File: src/rtl/alu_seq_if.sv
// Request/response bundle between the control logic and the wide ALU sequencer.
// The master issues requests and consumes responses; the slave is the sequencer.
interface alu_seq_if #(
    parameter int SLICES = 4
) ();
    localparam int W = 4 * SLICES;

    logic         req_valid;
    logic         req_ready;
    logic [2:0]   req_op;
    logic [W-1:0] req_a;
    logic [W-1:0] req_b;
    logic         rsp_valid;
    logic         rsp_ready;
    logic [W-1:0] rsp_f;
    logic         rsp_zero;
    logic         rsp_over;
    logic         rsp_cout;

    modport master (
        output req_valid, req_op, req_a, req_b, rsp_ready,
        input  req_ready, rsp_valid, rsp_f, rsp_zero, rsp_over, rsp_cout
    );

    modport slave (
        input  req_valid, req_op, req_a, req_b, rsp_ready,
        output req_ready, rsp_valid, rsp_f, rsp_zero, rsp_over, rsp_cout
    );
endinterface

File: src/rtl/alu_seq.sv
// Wide ALU sequencer: runs a 4-bit slice over SLICES nibbles, LSB first,
// carrying between slices and deriving wide zero/overflow/carry flags.
module alu_seq #(
    parameter int SLICES = 4
) (
    input  logic     clk,
    input  logic     rst_n,
    alu_seq_if.slave bus,
    output logic     busy
);
    localparam int W    = 4 * SLICES;
    localparam int IDXW = (SLICES > 1) ? $clog2(SLICES) : 1;
    localparam logic [IDXW-1:0] LAST_IDX = IDXW'(SLICES - 1);

    localparam logic [2:0] OP_ADD = 3'b000;
    localparam logic [2:0] OP_SUB = 3'b001;
    localparam logic [2:0] OP_NOT = 3'b010;
    localparam logic [2:0] OP_AND = 3'b011;
    localparam logic [2:0] OP_OR  = 3'b100;
    localparam logic [2:0] OP_XOR = 3'b101;
    localparam logic [2:0] OP_LT  = 3'b110;
    localparam logic [2:0] OP_EQ  = 3'b111;

    localparam logic [1:0] ST_IDLE = 2'd0;
    localparam logic [1:0] ST_RUN  = 2'd1;
    localparam logic [1:0] ST_DONE = 2'd2;

    // Sub, less-than and equal all work on a - b, i.e. a + ~b + 1.
    function automatic logic is_sub_mode(input logic [2:0] op);
        return (op == OP_SUB) || (op == OP_LT) || (op == OP_EQ);
    endfunction

    logic [1:0]      state_reg;
    logic [2:0]      op_reg;
    logic [W-1:0]    a_reg;
    logic [W-1:0]    b_reg;
    logic [IDXW-1:0] idx_reg;
    logic            carry_reg;
    logic [W-1:0]    acc_reg;
    logic [W-1:0]    rsp_f_reg;
    logic            rsp_zero_reg;
    logic            rsp_over_reg;
    logic            rsp_cout_reg;

    logic [3:0]   a_nib;
    logic [3:0]   b_nib;
    logic [3:0]   xb_nib;
    logic [4:0]   sum5;
    logic [3:0]   res_nib;
    logic         sub_mode;
    logic [W-1:0] acc_next;
    logic         over_w;
    logic         less_w;
    logic [W-1:0] fin_f;
    logic         fin_over;
    logic         fin_cout;

    // Select the operand nibbles addressed by the current slice index.
    always_comb begin
        a_nib = 4'h0;
        b_nib = 4'h0;
        for (int i = 0; i < SLICES; i++) begin
            if (idx_reg == IDXW'(i)) begin
                a_nib = a_reg[i*4 +: 4];
                b_nib = b_reg[i*4 +: 4];
            end
        end
    end

    // One 4-bit ALU slice: adder with conditional b inversion plus logic ops.
    always_comb begin
        sub_mode = is_sub_mode(op_reg);
        xb_nib   = b_nib ^ {4{sub_mode}};
        sum5     = {1'b0, a_nib} + {1'b0, xb_nib} + {4'b0000, carry_reg};
        case (op_reg)
            OP_NOT:  res_nib = ~a_nib;
            OP_AND:  res_nib = a_nib & b_nib;
            OP_OR:   res_nib = a_nib | b_nib;
            OP_XOR:  res_nib = a_nib ^ b_nib;
            default: res_nib = sum5[3:0];
        endcase
    end

    // Accumulator with the current slice's nibble merged in; on the last
    // slice this is the complete wide result (or the difference for lt/eq).
    generate
        for (genvar gi = 0; gi < SLICES; gi++) begin : g_acc
            assign acc_next[gi*4 +: 4] = (idx_reg == IDXW'(gi)) ? res_nib
                                                                : acc_reg[gi*4 +: 4];
        end
    endgenerate

    // Wide flags from the MSB slice and the op-dependent final result.
    always_comb begin
        over_w   = (a_nib[3] == xb_nib[3]) && (sum5[3] != a_nib[3]);
        less_w   = sum5[3] ^ over_w;
        fin_f    = acc_next;
        fin_over = 1'b0;
        fin_cout = 1'b0;
        case (op_reg)
            OP_ADD, OP_SUB: begin
                fin_over = over_w;
                fin_cout = sum5[4];
            end
            OP_LT:   fin_f = W'(less_w);
            OP_EQ:   fin_f = W'(acc_next == '0);
            default: fin_f = acc_next;
        endcase
    end

    // Sequencer state: accept, run one slice per clock, then hold the response.
    always_ff @(posedge clk or negedge rst_n) begin
        if (!rst_n) begin
            state_reg    <= ST_IDLE;
            op_reg       <= 3'b000;
            a_reg        <= '0;
            b_reg        <= '0;
            idx_reg      <= '0;
            carry_reg    <= 1'b0;
            acc_reg      <= '0;
            rsp_f_reg    <= '0;
            rsp_zero_reg <= 1'b0;
            rsp_over_reg <= 1'b0;
            rsp_cout_reg <= 1'b0;
        end else begin
            case (state_reg)
                ST_IDLE: begin
                    if (bus.req_valid) begin
                        op_reg    <= bus.req_op;
                        a_reg     <= bus.req_a;
                        b_reg     <= bus.req_b;
                        idx_reg   <= '0;
                        carry_reg <= is_sub_mode(bus.req_op);
                        acc_reg   <= '0;
                        state_reg <= ST_RUN;
                    end
                end
                ST_RUN: begin
                    carry_reg <= sum5[4];
                    acc_reg   <= acc_next;
                    if (idx_reg == LAST_IDX) begin
                        rsp_f_reg    <= fin_f;
                        rsp_zero_reg <= (fin_f == '0);
                        rsp_over_reg <= fin_over;
                        rsp_cout_reg <= fin_cout;
                        state_reg    <= ST_DONE;
                    end else begin
                        idx_reg <= idx_reg + IDXW'(1);
                    end
                end
                ST_DONE: begin
                    if (bus.rsp_ready) begin
                        state_reg <= ST_IDLE;
                    end
                end
                default: state_reg <= ST_IDLE;
            endcase
        end
    end

    assign bus.req_ready = (state_reg == ST_IDLE);
    assign bus.rsp_valid = (state_reg == ST_DONE);
    assign bus.rsp_f     = rsp_f_reg;
    assign bus.rsp_zero  = rsp_zero_reg;
    assign bus.rsp_over  = rsp_over_reg;
    assign bus.rsp_cout  = rsp_cout_reg;
    assign busy          = (state_reg != ST_IDLE);

endmodule

File: src/flat_wrapper.sv
// flat-port wrapper written by rule: the top's interface ports become plain ports
module alu_seq_flat 
#(
    parameter int SLICES = 4
)
  (clk, rst_n, busy, bus_req_valid, bus_req_op, bus_req_a, bus_req_b, bus_rsp_ready, bus_req_ready, bus_rsp_valid, bus_rsp_f, bus_rsp_zero, bus_rsp_over, bus_rsp_cout);
  alu_seq_if #(.SLICES(SLICES)) bus_i ();
  input  logic clk;
  input  logic rst_n;
  output logic busy;
  input wire logic [$bits(bus_i.req_valid)-1:0] bus_req_valid;
  input wire logic [$bits(bus_i.req_op)-1:0] bus_req_op;
  input wire logic [$bits(bus_i.req_a)-1:0] bus_req_a;
  input wire logic [$bits(bus_i.req_b)-1:0] bus_req_b;
  input wire logic [$bits(bus_i.rsp_ready)-1:0] bus_rsp_ready;
  output wire logic [$bits(bus_i.req_ready)-1:0] bus_req_ready;
  output wire logic [$bits(bus_i.rsp_valid)-1:0] bus_rsp_valid;
  output wire logic [$bits(bus_i.rsp_f)-1:0] bus_rsp_f;
  output wire logic [$bits(bus_i.rsp_zero)-1:0] bus_rsp_zero;
  output wire logic [$bits(bus_i.rsp_over)-1:0] bus_rsp_over;
  output wire logic [$bits(bus_i.rsp_cout)-1:0] bus_rsp_cout;
  assign bus_i.req_valid = bus_req_valid;
  assign bus_i.req_op = bus_req_op;
  assign bus_i.req_a = bus_req_a;
  assign bus_i.req_b = bus_req_b;
  assign bus_i.rsp_ready = bus_rsp_ready;
  assign bus_req_ready = bus_i.req_ready;
  assign bus_rsp_valid = bus_i.rsp_valid;
  assign bus_rsp_f = bus_i.rsp_f;
  assign bus_rsp_zero = bus_i.rsp_zero;
  assign bus_rsp_over = bus_i.rsp_over;
  assign bus_rsp_cout = bus_i.rsp_cout;
  alu_seq #(.SLICES(SLICES)) u_core (.clk(clk), .rst_n(rst_n), .bus(bus_i), .busy(busy));
endmodule
File: config.mk
export PLATFORM = ihp-sg13g2
export DESIGN_NAME = alu_seq_flat
export DESIGN_NICKNAME = d
export VERILOG_FILES = /design/src/rtl/alu_seq_if.sv /design/src/rtl/alu_seq.sv /design/src/flat_wrapper.sv
export SDC_FILE = /design/constraint.sdc
export NUM_CORES = 1
export LEC_CHECK = 0
export ABC_AREA = 1
export BUFFER_PORTS_ARGS = -buffer_cell sg13g2_buf_4
export CAP_MARGIN = 40
export CORE_MARGIN = 20
export CORE_UTILIZATION = 50
export CTS_BUF_LIST = sg13g2_buf_2 sg13g2_buf_4 sg13g2_buf_8
export DETAILED_ROUTE_END_ITERATION = 12
export PLACE_DENSITY = 0.73
export SKIP_CTS_REPAIR_TIMING = 1
export SLEW_MARGIN = 25
export SYNTH_ARGS = -nofsm -noshare
export SYNTH_HDL_FRONTEND = slang
export SYNTH_SLANG_ARGS = --single-unit
File: constraint.sdc
create_clock -name clk -period 3.65 [get_ports clk]
set_clock_uncertainty 0.05 [all_clocks]
set_input_delay 0.73 -clock clk [delete_from_list [all_inputs] [get_ports clk]]
set_output_delay 0.73 -clock clk [all_outputs]
set_load 0.03 [all_outputs]
==> impl_metrics.yaml, run 1 <==
critical_path:
  slowest_stage: "dfrbpq_1"
  cp_common_cell: "nand2_2"
  path_max_fanout: 8
  path_delay_family: "simple AND/OR/NAND/NOR gates"
  slowest_delay_ps: 220
  r2r-start: "u_core.idx_reg[0]"
  worstPathRequired_ps: 3820
  crit_chain: "buf_1 > nand2_2 > inv_8 > buf_1 > nand2_2 > nand2_2 > nor2_2 > xnor2_1 > xnor2_1 > nor2_1 > nor2_1 > nand2_2 > nand2_2 > a21oi_2 > nand2_2 > nor2b_1 > nand2_1 > nor3_2 > nand2_1 > nand2_1 > nand3_1 > nand2_2"
  arrival_ps: 2590
  worst_setup_path_end_kind: "flip-flop"
  crit_buf_inv: 3
  critPathLaunchType: "flip-flop"
  crit_type: "flip-flop to flip-flop"
  crit_start: "u_core.idx_reg[0]"
synth:
  avgSynthCellArea_um2: 16.3
  synth-compound-area-share_pct: 11.4
  synth_seq_cells: 75
  yosysMostFrequentCell: "nand2_1"
  yosys_warnings: 1
  synth_area_mm2: 0.00723
  syn_inst: 443
  synthXorXnorAreaFrac_pct: 1.20
  synth-simple-area-share_pct: 23.7
  synthTopCellsByArea: "dfrbpq_1, nand2_1, o21ai_1, mux2_1, nand3_1"
  synth_nets: 482
  yosysTopAreaCell: "dfrbpq_1"
  yosysUniqueCellTypes: 30
  ys.flop_type: "dfrbpq_1"
  yosysSeqAreaShare_pct: 50.8
  synthTopCellsByCount: "nand2_1, dfrbpq_1, o21ai_1"
  synth.area.mux_share_pct: 6.52
  yosysTopAreaCellShare_pct: 50.8
  synth_comb_area_leader: "simple AND/OR/NAND/NOR gates"
final_layout:
  drive_above_1_share_pct: 22.1
  area_growth_pct: 17.5
  nNetsFinal: 575
  fin_util_pct: 60.5
  fin_cells: 539
  diodes: 0
detailed_routing:
  metal3WireLength_mm: 6.16
  drc: 0
  first_pass_iters: 4
  metal4_length_um: 329
  ant_nets: 0
  wl_metal2_mm: 6.81
  drt_iter0_markers: 222
  vias_per_cell: 6.01
  drt-wirelength-per-cell_um: 24.7
  wl_mm: 13.3
  via_count: 3240
status:
  violations: "max-fanout violations"
  outcome: "finished with violations"
floorplan:
  initial_core_util_pct: 51.4
  io_pins: 61
  taps: 0
  die-width_um: 160
  die-area_mm2: 0.0257
  fp.dieH_um: 160
  design.core.area_mm2: 0.0141
  placementRows: 31
clock_network:
  clkSinkCount: 75
  htree_levels: 4
  ctsRootBufferMaster: "buf_4"
  tritoncts: "built"
  cts.reportedPaths.clkPinSlew_ps: 30
  cts-buffers-inserted: 17
  clock_latency_ps: 340
  cts_buffer_depth: 2
sta:
  tightest_slew_ps: 460
  rsz0062_at_grt: "no"
  timing.final.crit_share_pct: 66.3
  drv_slew: 0
  setup_viol: 0
  fin_crit_ps: 2420
  tns_ps: 0
  hold_viol_final: 0
  drv_fanout: 1
  layout_setup_ws_ps: 1230
  max-slew-margin-rel_pct: 81.7
  max_freq_mhz: 413
place:
  dp_hpwl_mm: 10.7
  dpl_worst_slack_ps: 1230
  io_buffer_count: 60
  dp.cells: 517
  gp_congestion: 0.506
hold_path:
  min_path_type: "flip-flop to flip-flop"
  hp-start: "u_core.acc_reg[13]"
grt:
  grt_max_degree: 17
  grt_util_all_layers_pct: 7.28
  grt_use_metal2_pct: 18.2
  grt_pass1_vias: 3389
  use_metal3_pct: 11.7
  top_usage_layer: "Metal2"
  grt_first_pass_wirelength_mm: 21.3
  antenna_found_initial: 0
  overflow: 0
  use_metal4_pct: 0
job:
  maxCapViolCount: 0
cell usage in the layout (no fill, tap or decap), types with 5 or more instances in the layout:
master and count:
nand3_1 31, a21oi_1 6, a21oi_2 9, nor2_2 5, buf_8 16, nor2b_1 12, mux2_1 26, buf_4 61
nand2_1 94, nand2_2 22, dfrbpq_1 75, o21ai_1 53, a22oi_1 7, inv_1 37, xnor2_1 6, nand2b_1 11
nor2_1 18, buf_1 29
stage by stage:
step / hold slack (ps) / instance area (µm²)
after floorplan: 216 / 7230
after global placement: 228 / 8080
after detailed placement: 235 / 8080
after CTS: 246 / 8500
after global routing: 254 / 8500
final: 242 / 8500
cell type report:
class                      instances  area (µm²)
clock buffer                      17         392
clock inverter                     5        27.2
fill                             752        5560
inverter                          36         229
multi-input combinational        317        3100
sequential                        75        3670
timing repair buffer              89        1080
cells by family (layout without fill, tap and decap cells):
| logic type | Yosys count | count (layout) |
|---|---|---|
| buffers and inverters | 51 | 147 |
| flip-flops | 75 | 75 |
| XOR/XNOR | 6 | 6 |
| AO/OA/AOI/OAI | 81 | 81 |
| AND/OR/NAND/NOR | 204 | 204 |
| multiplexers | 26 | 26 |
worst paths after layout:
check | slack [ps] | endpoint | depth (start not counted)
min reg2reg | 240 | u_core.acc_reg[13] | 2
min in group asynchronous | 560 | u_core.a_reg[7] | 1
max reg2reg | 1230 | u_core.bus.rsp_zero | 22
max | 1230 | u_core.bus.rsp_zero | 22
min | 240 | u_core.acc_reg[13] | 2
max in group asynchronous | 2170 | u_core.bus.rsp_f[12] | 4
worst reg2reg max path, stage delays in order (launching register included):
cell and delay [ps]:
dfrbpq_1 220, buf_1 200, nand2_2 210, inv_8 50, buf_1 170, nand2_2 80, nand2_2 40, nor2_2 40
xnor2_1 110, xnor2_1 140, nor2_1 110, nor2_1 60, nand2_2 40, nand2_2 100, a21oi_2 120, nand2_2 70
nor2b_1 100, nand2_1 80, nor3_2 100, nand2_1 70, nand2_1 40, nand3_1 90, nand2_2 40
metal layers:
layer	part of all wire [%]	vias to the layer above
Metal2	51	1456
Metal1	-	1717
Metal4	2.5	0
Metal3	46	67
Metal5	0	-
Power of run 1 is left out: the tool's default activity adds up to more than one toggle a clock period on the data nets, which glitch-free logic cannot reach.
==> run 2, diff against run 1 <==
- ABC_AREA: 1 -> 0
- PLACE_DENSITY: 0.73 -> 0.72
- clock period: 3.65 -> 2.45 ns (I/O delays scaled with it)
==> impl_metrics.yaml, run 2 <==
synth:
  yosys_warnings: 1
  avgSynthCellArea_um2: 16.9
  yosysTopAreaCell: "dfrbpq_1"
  yosysMostFrequentCell: "dfrbpq_1"
  synthTopCellsByArea: "dfrbpq_1, mux2_1, o21ai_1, nand2_1, mux4_1"
  synth_area_mm2: 0.00774
  syn_inst: 457
  yosysTopAreaCellShare_pct: 47.4
  synth_seq_cells: 75
  synthTopCellsByCount: "dfrbpq_1, nand2_1, o21ai_1"
  ys.flop_type: "dfrbpq_1"
  yosysUniqueCellTypes: 38
  synth_nets: 496
  yosysSeqAreaShare_pct: 47.4
sta:
  rsz0062_at_grt: "yes"
  max_freq_mhz: 426
  tns_ps: 0
  hold_viol_final: 0
  drv_slew: 0
  fin_crit_ps: 2350
  hold_slack_ps: 235
  tightest_slew_ps: 433
  layout_setup_ws_ps: 101
  drv_fanout: 1
  max-slew-margin-rel_pct: 82.7
  timing.final.crit_share_pct: 95.9
  setup_viol: 0
status:
  outcome: "finished with violations"
  violations: "max-fanout violations"
critical_path:
  worstPathRequired_ps: 2600
  crit_start: "u_core.idx_reg[0]"
  r2r_slack_ps: 100
  crit_type: "flip-flop to flip-flop"
  r2r-start: "u_core.idx_reg[0]"
  critPathLaunchType: "flip-flop"
  worst_setup_path_end_kind: "flip-flop"
  path_max_fanout: 8
  crit_chain: "mux4_1 > xor2_1 > a221oi_1 > buf_4 > buf_1 > or3_1 > nand4_1 > o21ai_1 > and3_1 > a221oi_1 > and3_1 > a21o_1 > a22oi_1"
  arrival_ps: 2500
  slowest_delay_ps: 310
  slowest_stage: "mux4_1"
place:
  gp_congestion: 0.552
  dp_hpwl_mm: 12.5
  placed_area_mm2: 0.00874
  dpl_worst_slack_ps: 28.6
  io_buffer_count: 60
floorplan:
  taps: 0
  io_pins: 61
  fp.dieH_um: 164
  placementRows: 32
  die-width_um: 164
  initial_core_util_pct: 51.7
  design.core.area_mm2: 0.0150
  die-area_mm2: 0.0270
detailed_routing:
  metal4_length_um: 361
  via_count: 3672
  drt_iter0_markers: 195
  wl_metal2_mm: 8.01
  metal3WireLength_mm: 7.37
  first_pass_iters: 4
  drt-wirelength-per-cell_um: 27.3
  ant_nets: 0
  wl_mm: 15.7
  drc: 0
  vias_per_cell: 6.38
final_layout:
  drive_above_1_share_pct: 16.3
  diodes: 0
  area_growth_pct: 19.3
  nNetsFinal: 612
  final_common_cell: "dfrbpq_1"
  stdcell_area_mm2: 0.00924
  final_cell_mix: "dfrbpq_1, nand2_1, buf_4, buf_1, o21ai_1"
grt:
  overflow: 0
  grt_use_metal2_pct: 19.6
  use_metal3_pct: 13.5
  grt_pass1_vias: 3775
  top_usage_layer: "Metal2"
  grt_util_all_layers_pct: 8.10
  antenna_found_initial: 0
  use_metal4_pct: 0
  grt_max_degree: 17
  grt_first_pass_wirelength_mm: 24.8
clock_network:
  cts.reportedPaths.clkPinSlew_ps: 30
  htree_levels: 4
  ctsRootBufferMaster: "buf_4"
  cts_buffer_depth: 2
  clkSinkCount: 75
  tritoncts: "built"
  clock_latency_ps: 330
  cts-buffers-inserted: 17
job:
  maxCapViolCount: 0
hold_path:
  hp-start: "u_core.bus.rsp_f[6]"
  min_path_type: "flip-flop to flip-flop"
[run 2: area by class of cell]
type,count,area (µm²)
inverter,12,67.1
timing repair buffer,130,1400
clock inverter,5,27.2
sequential,75,3680
multi-input combinational,337,3670
fill,772,5740
clock buffer,17,392
[run 2: cell families after synthesis]
kind of cell | share of synthesized area, %
xor gates and xnor gates | 1.69
DFF | 47.4
muxes | 12.3
and+or+nand+nor | 19.7
buffers and inverters | 5.11
AOI/OAI and AO/OA | 13.7
[run 2: critical path, delay by kind of cell, from the launching register on]
family	cells	cell delay [ps]
and+or+nand+nor	4	460
AOI/OAI and AO/OA	5	730
muxes	1	310
buffers and inverters	2	280
xor gates and xnor gates	1	140
DFF	1	240
[run 2: metal layers]
metal	part of all wire, %	vias up
Metal5	0	-
Metal2	51	1688
Metal3	47	87
Metal1	-	1897
Metal4	2.3	0
[run 2: final timing paths]
kind,endpoint,cells after the start
max in group asynchronous,u_core.b_reg[4],4
worst max register to register,u_core.bus.rsp_zero,13
worst min-delay path,u_core.bus.rsp_f[6],2
min in group asynchronous,u_core.bus.rsp_f[4],1
worst min register to register,u_core.bus.rsp_f[6],2
worst max-delay path,u_core.bus.rsp_zero,13
[run 2: metrics by stage]
| step | instances | utilization [%] |
|---|---|---|
| 2_1_floorplan | 457 | - |
| 5_1_grt | 576 | 61.7 |
| 4_1_cts | 567 | 61.1 |
| 3_5_place_dp | 545 | 58.3 |
| 3_3_place_gp | 545 | 58.3 |
| 6_report | 576 | 61.7 |
Power of run 2 is left out for the same reason.
==> run 3, diff against run 2 <==
- CORE_ASPECT_RATIO: unset -> 1.5
==> impl_metrics.yaml, run 3 (synthesis gave the netlist of run 2 again) <==
detailed_routing:
  wl_mm: 15.6
  drc: 0
  vias_per_cell: 6.39
  first_pass_iters: 5
  via_count: 3632
  drt-wirelength-per-cell_um: 27.4
  drt_iter0_markers: 270
  ant_nets: 0
final_layout:
  area_growth_pct: 19.0
  nNetsFinal: 604
  fin_cells: 568
  final_cell_mix: "dfrbpq_1, nand2_1, o21ai_1, buf_4, buf_1"
  diodes: 0
  fin_util_pct: 61.7
  drive_above_1_share_pct: 16.7
  final_common_cell: "dfrbpq_1"
  nFillCells: 755
sta:
  drv_fanout: 1
  max-slew-margin-rel_pct: 87.2
  setup_viol: 0
  hold_slack_ps: 232
  hold_viol_final: 0
  max_freq_mhz: 423
  timing.final.crit_share_pct: 96.5
  drv_slew: 0
  tightest_slew_ps: 322
  tns_ps: 0
  fin_crit_ps: 2360
critical_path:
  worst_setup_path_end_kind: "flip-flop"
  cp_common_cell: "a221oi_1"
  arrival_ps: 2420
  crit_type: "flip-flop to flip-flop"
  path_max_fanout: 8
  crit_chain: "buf_8 > mux4_1 > xor2_1 > a221oi_1 > buf_2 > o21ai_1 > a221oi_1 > nor4_1 > or4_1 > a221oi_1 > and3_1 > a21o_1 > a21o_1"
  worstPathRequired_ps: 2510
  critPathLaunchType: "flip-flop"
  slowest_delay_ps: 250
  slowest_stage: "a221oi_1"
status:
  violations: "max-fanout violations"
  outcome: "finished with violations"
grt:
  grt_first_pass_wirelength_mm: 23.8
  overflow: 0
  grt_max_degree: 17
  antenna_found_initial: 0
  grt_pass1_vias: 3451
  grt_util_all_layers_pct: 7.99
floorplan:
  die-width_um: 142
  placementRows: 39
  io_pins: 61
  fp.dieH_um: 192
  design.core.area_mm2: 0.0149
  die-area_mm2: 0.0272
  taps: 0
  initial_core_util_pct: 51.9
place:
  io_buffer_count: 60
  gp_congestion: 0.541
  dp.cells: 539
  dp_hpwl_mm: 12.7
hold_path:
  min_path_type: "flip-flop to flip-flop"
clock_network:
  htree_levels: 4
  cts_buffer_depth: 2
  clkSinkCount: 75
  tritoncts: "built"
  ctsRootBufferMaster: "buf_8"
  cts.reportedPaths.clkPinSlew_ps: 30
  clock_latency_ps: 230
  cts-buffers-inserted: 17
job:
  maxCapViolCount: 0
run 3: final timing paths:
path | slack (ps) | cells after the start | startpoint | end
min in group asynchronous | 420 | 1 | rst_n | u_core.b_reg[11]
setup / recovery | 90 | 13 | u_core.idx_reg[0] | u_core.bus.rsp_f[0]
max in group asynchronous | 1310 | 4 | rst_n | u_core.bus.rsp_f[3]
hold reg to reg | 230 | 2 | u_core.bus.rsp_f[7] | u_core.bus.rsp_f[7]
setup reg to reg | 90 | 13 | u_core.idx_reg[0] | u_core.bus.rsp_f[0]
hold / removal | 230 | 2 | u_core.bus.rsp_f[7] | u_core.bus.rsp_f[7]
run 3: final cells by class:
class	instances	area, µm²	area share, %
Sequential cell	75	3680	39.9
Multi-Input combinational cell	337	3670	39.9
Timing Repair Buffer	122	1370	14.9
Clock buffer	17	401	4.35
Inverter	12	67.1	0.728
Clock inverter	5	27.2	0.295
run 3: worst max-delay path: cells and delay by family (launching register included):
kind                      cells  cell delay [ps]
muxes                         1              240
and+or+nand+nor               3              460
DFF                           1              210
xor gates and xnor gates      1              120
AOI/OAI and AO/OA             6              870
buffers and inverters         2              280
run 3: per-layer routing:
| metal | vias to the layer above | track usage (%) | routed length, µm |
|---|---|---|---|
| Metal3 | 154 | 10.7 | 5900 |
| Metal5 | - | 0 | 26 |
| Metal2 | 1601 | 22.1 | 8330 |
| Metal4 | 3 | 0.654 | 1290 |
| Metal1 | 1874 | - | - |
run 3: stage by stage:
| step | worst slack (ps) | cell area, µm² |
|---|---|---|
| 3_3_place_gp | 90.6 | 8720 |
| 4_1_cts | 12.3 | 9150 |
| 2_1_floorplan | 244 | 7740 |
| 3_5_place_dp | 39.7 | 8720 |
| 6_report | 86.8 | 9220 |
| 5_1_grt | -23.7 | 9220 |
Power of run 3 is left out for the same reason.
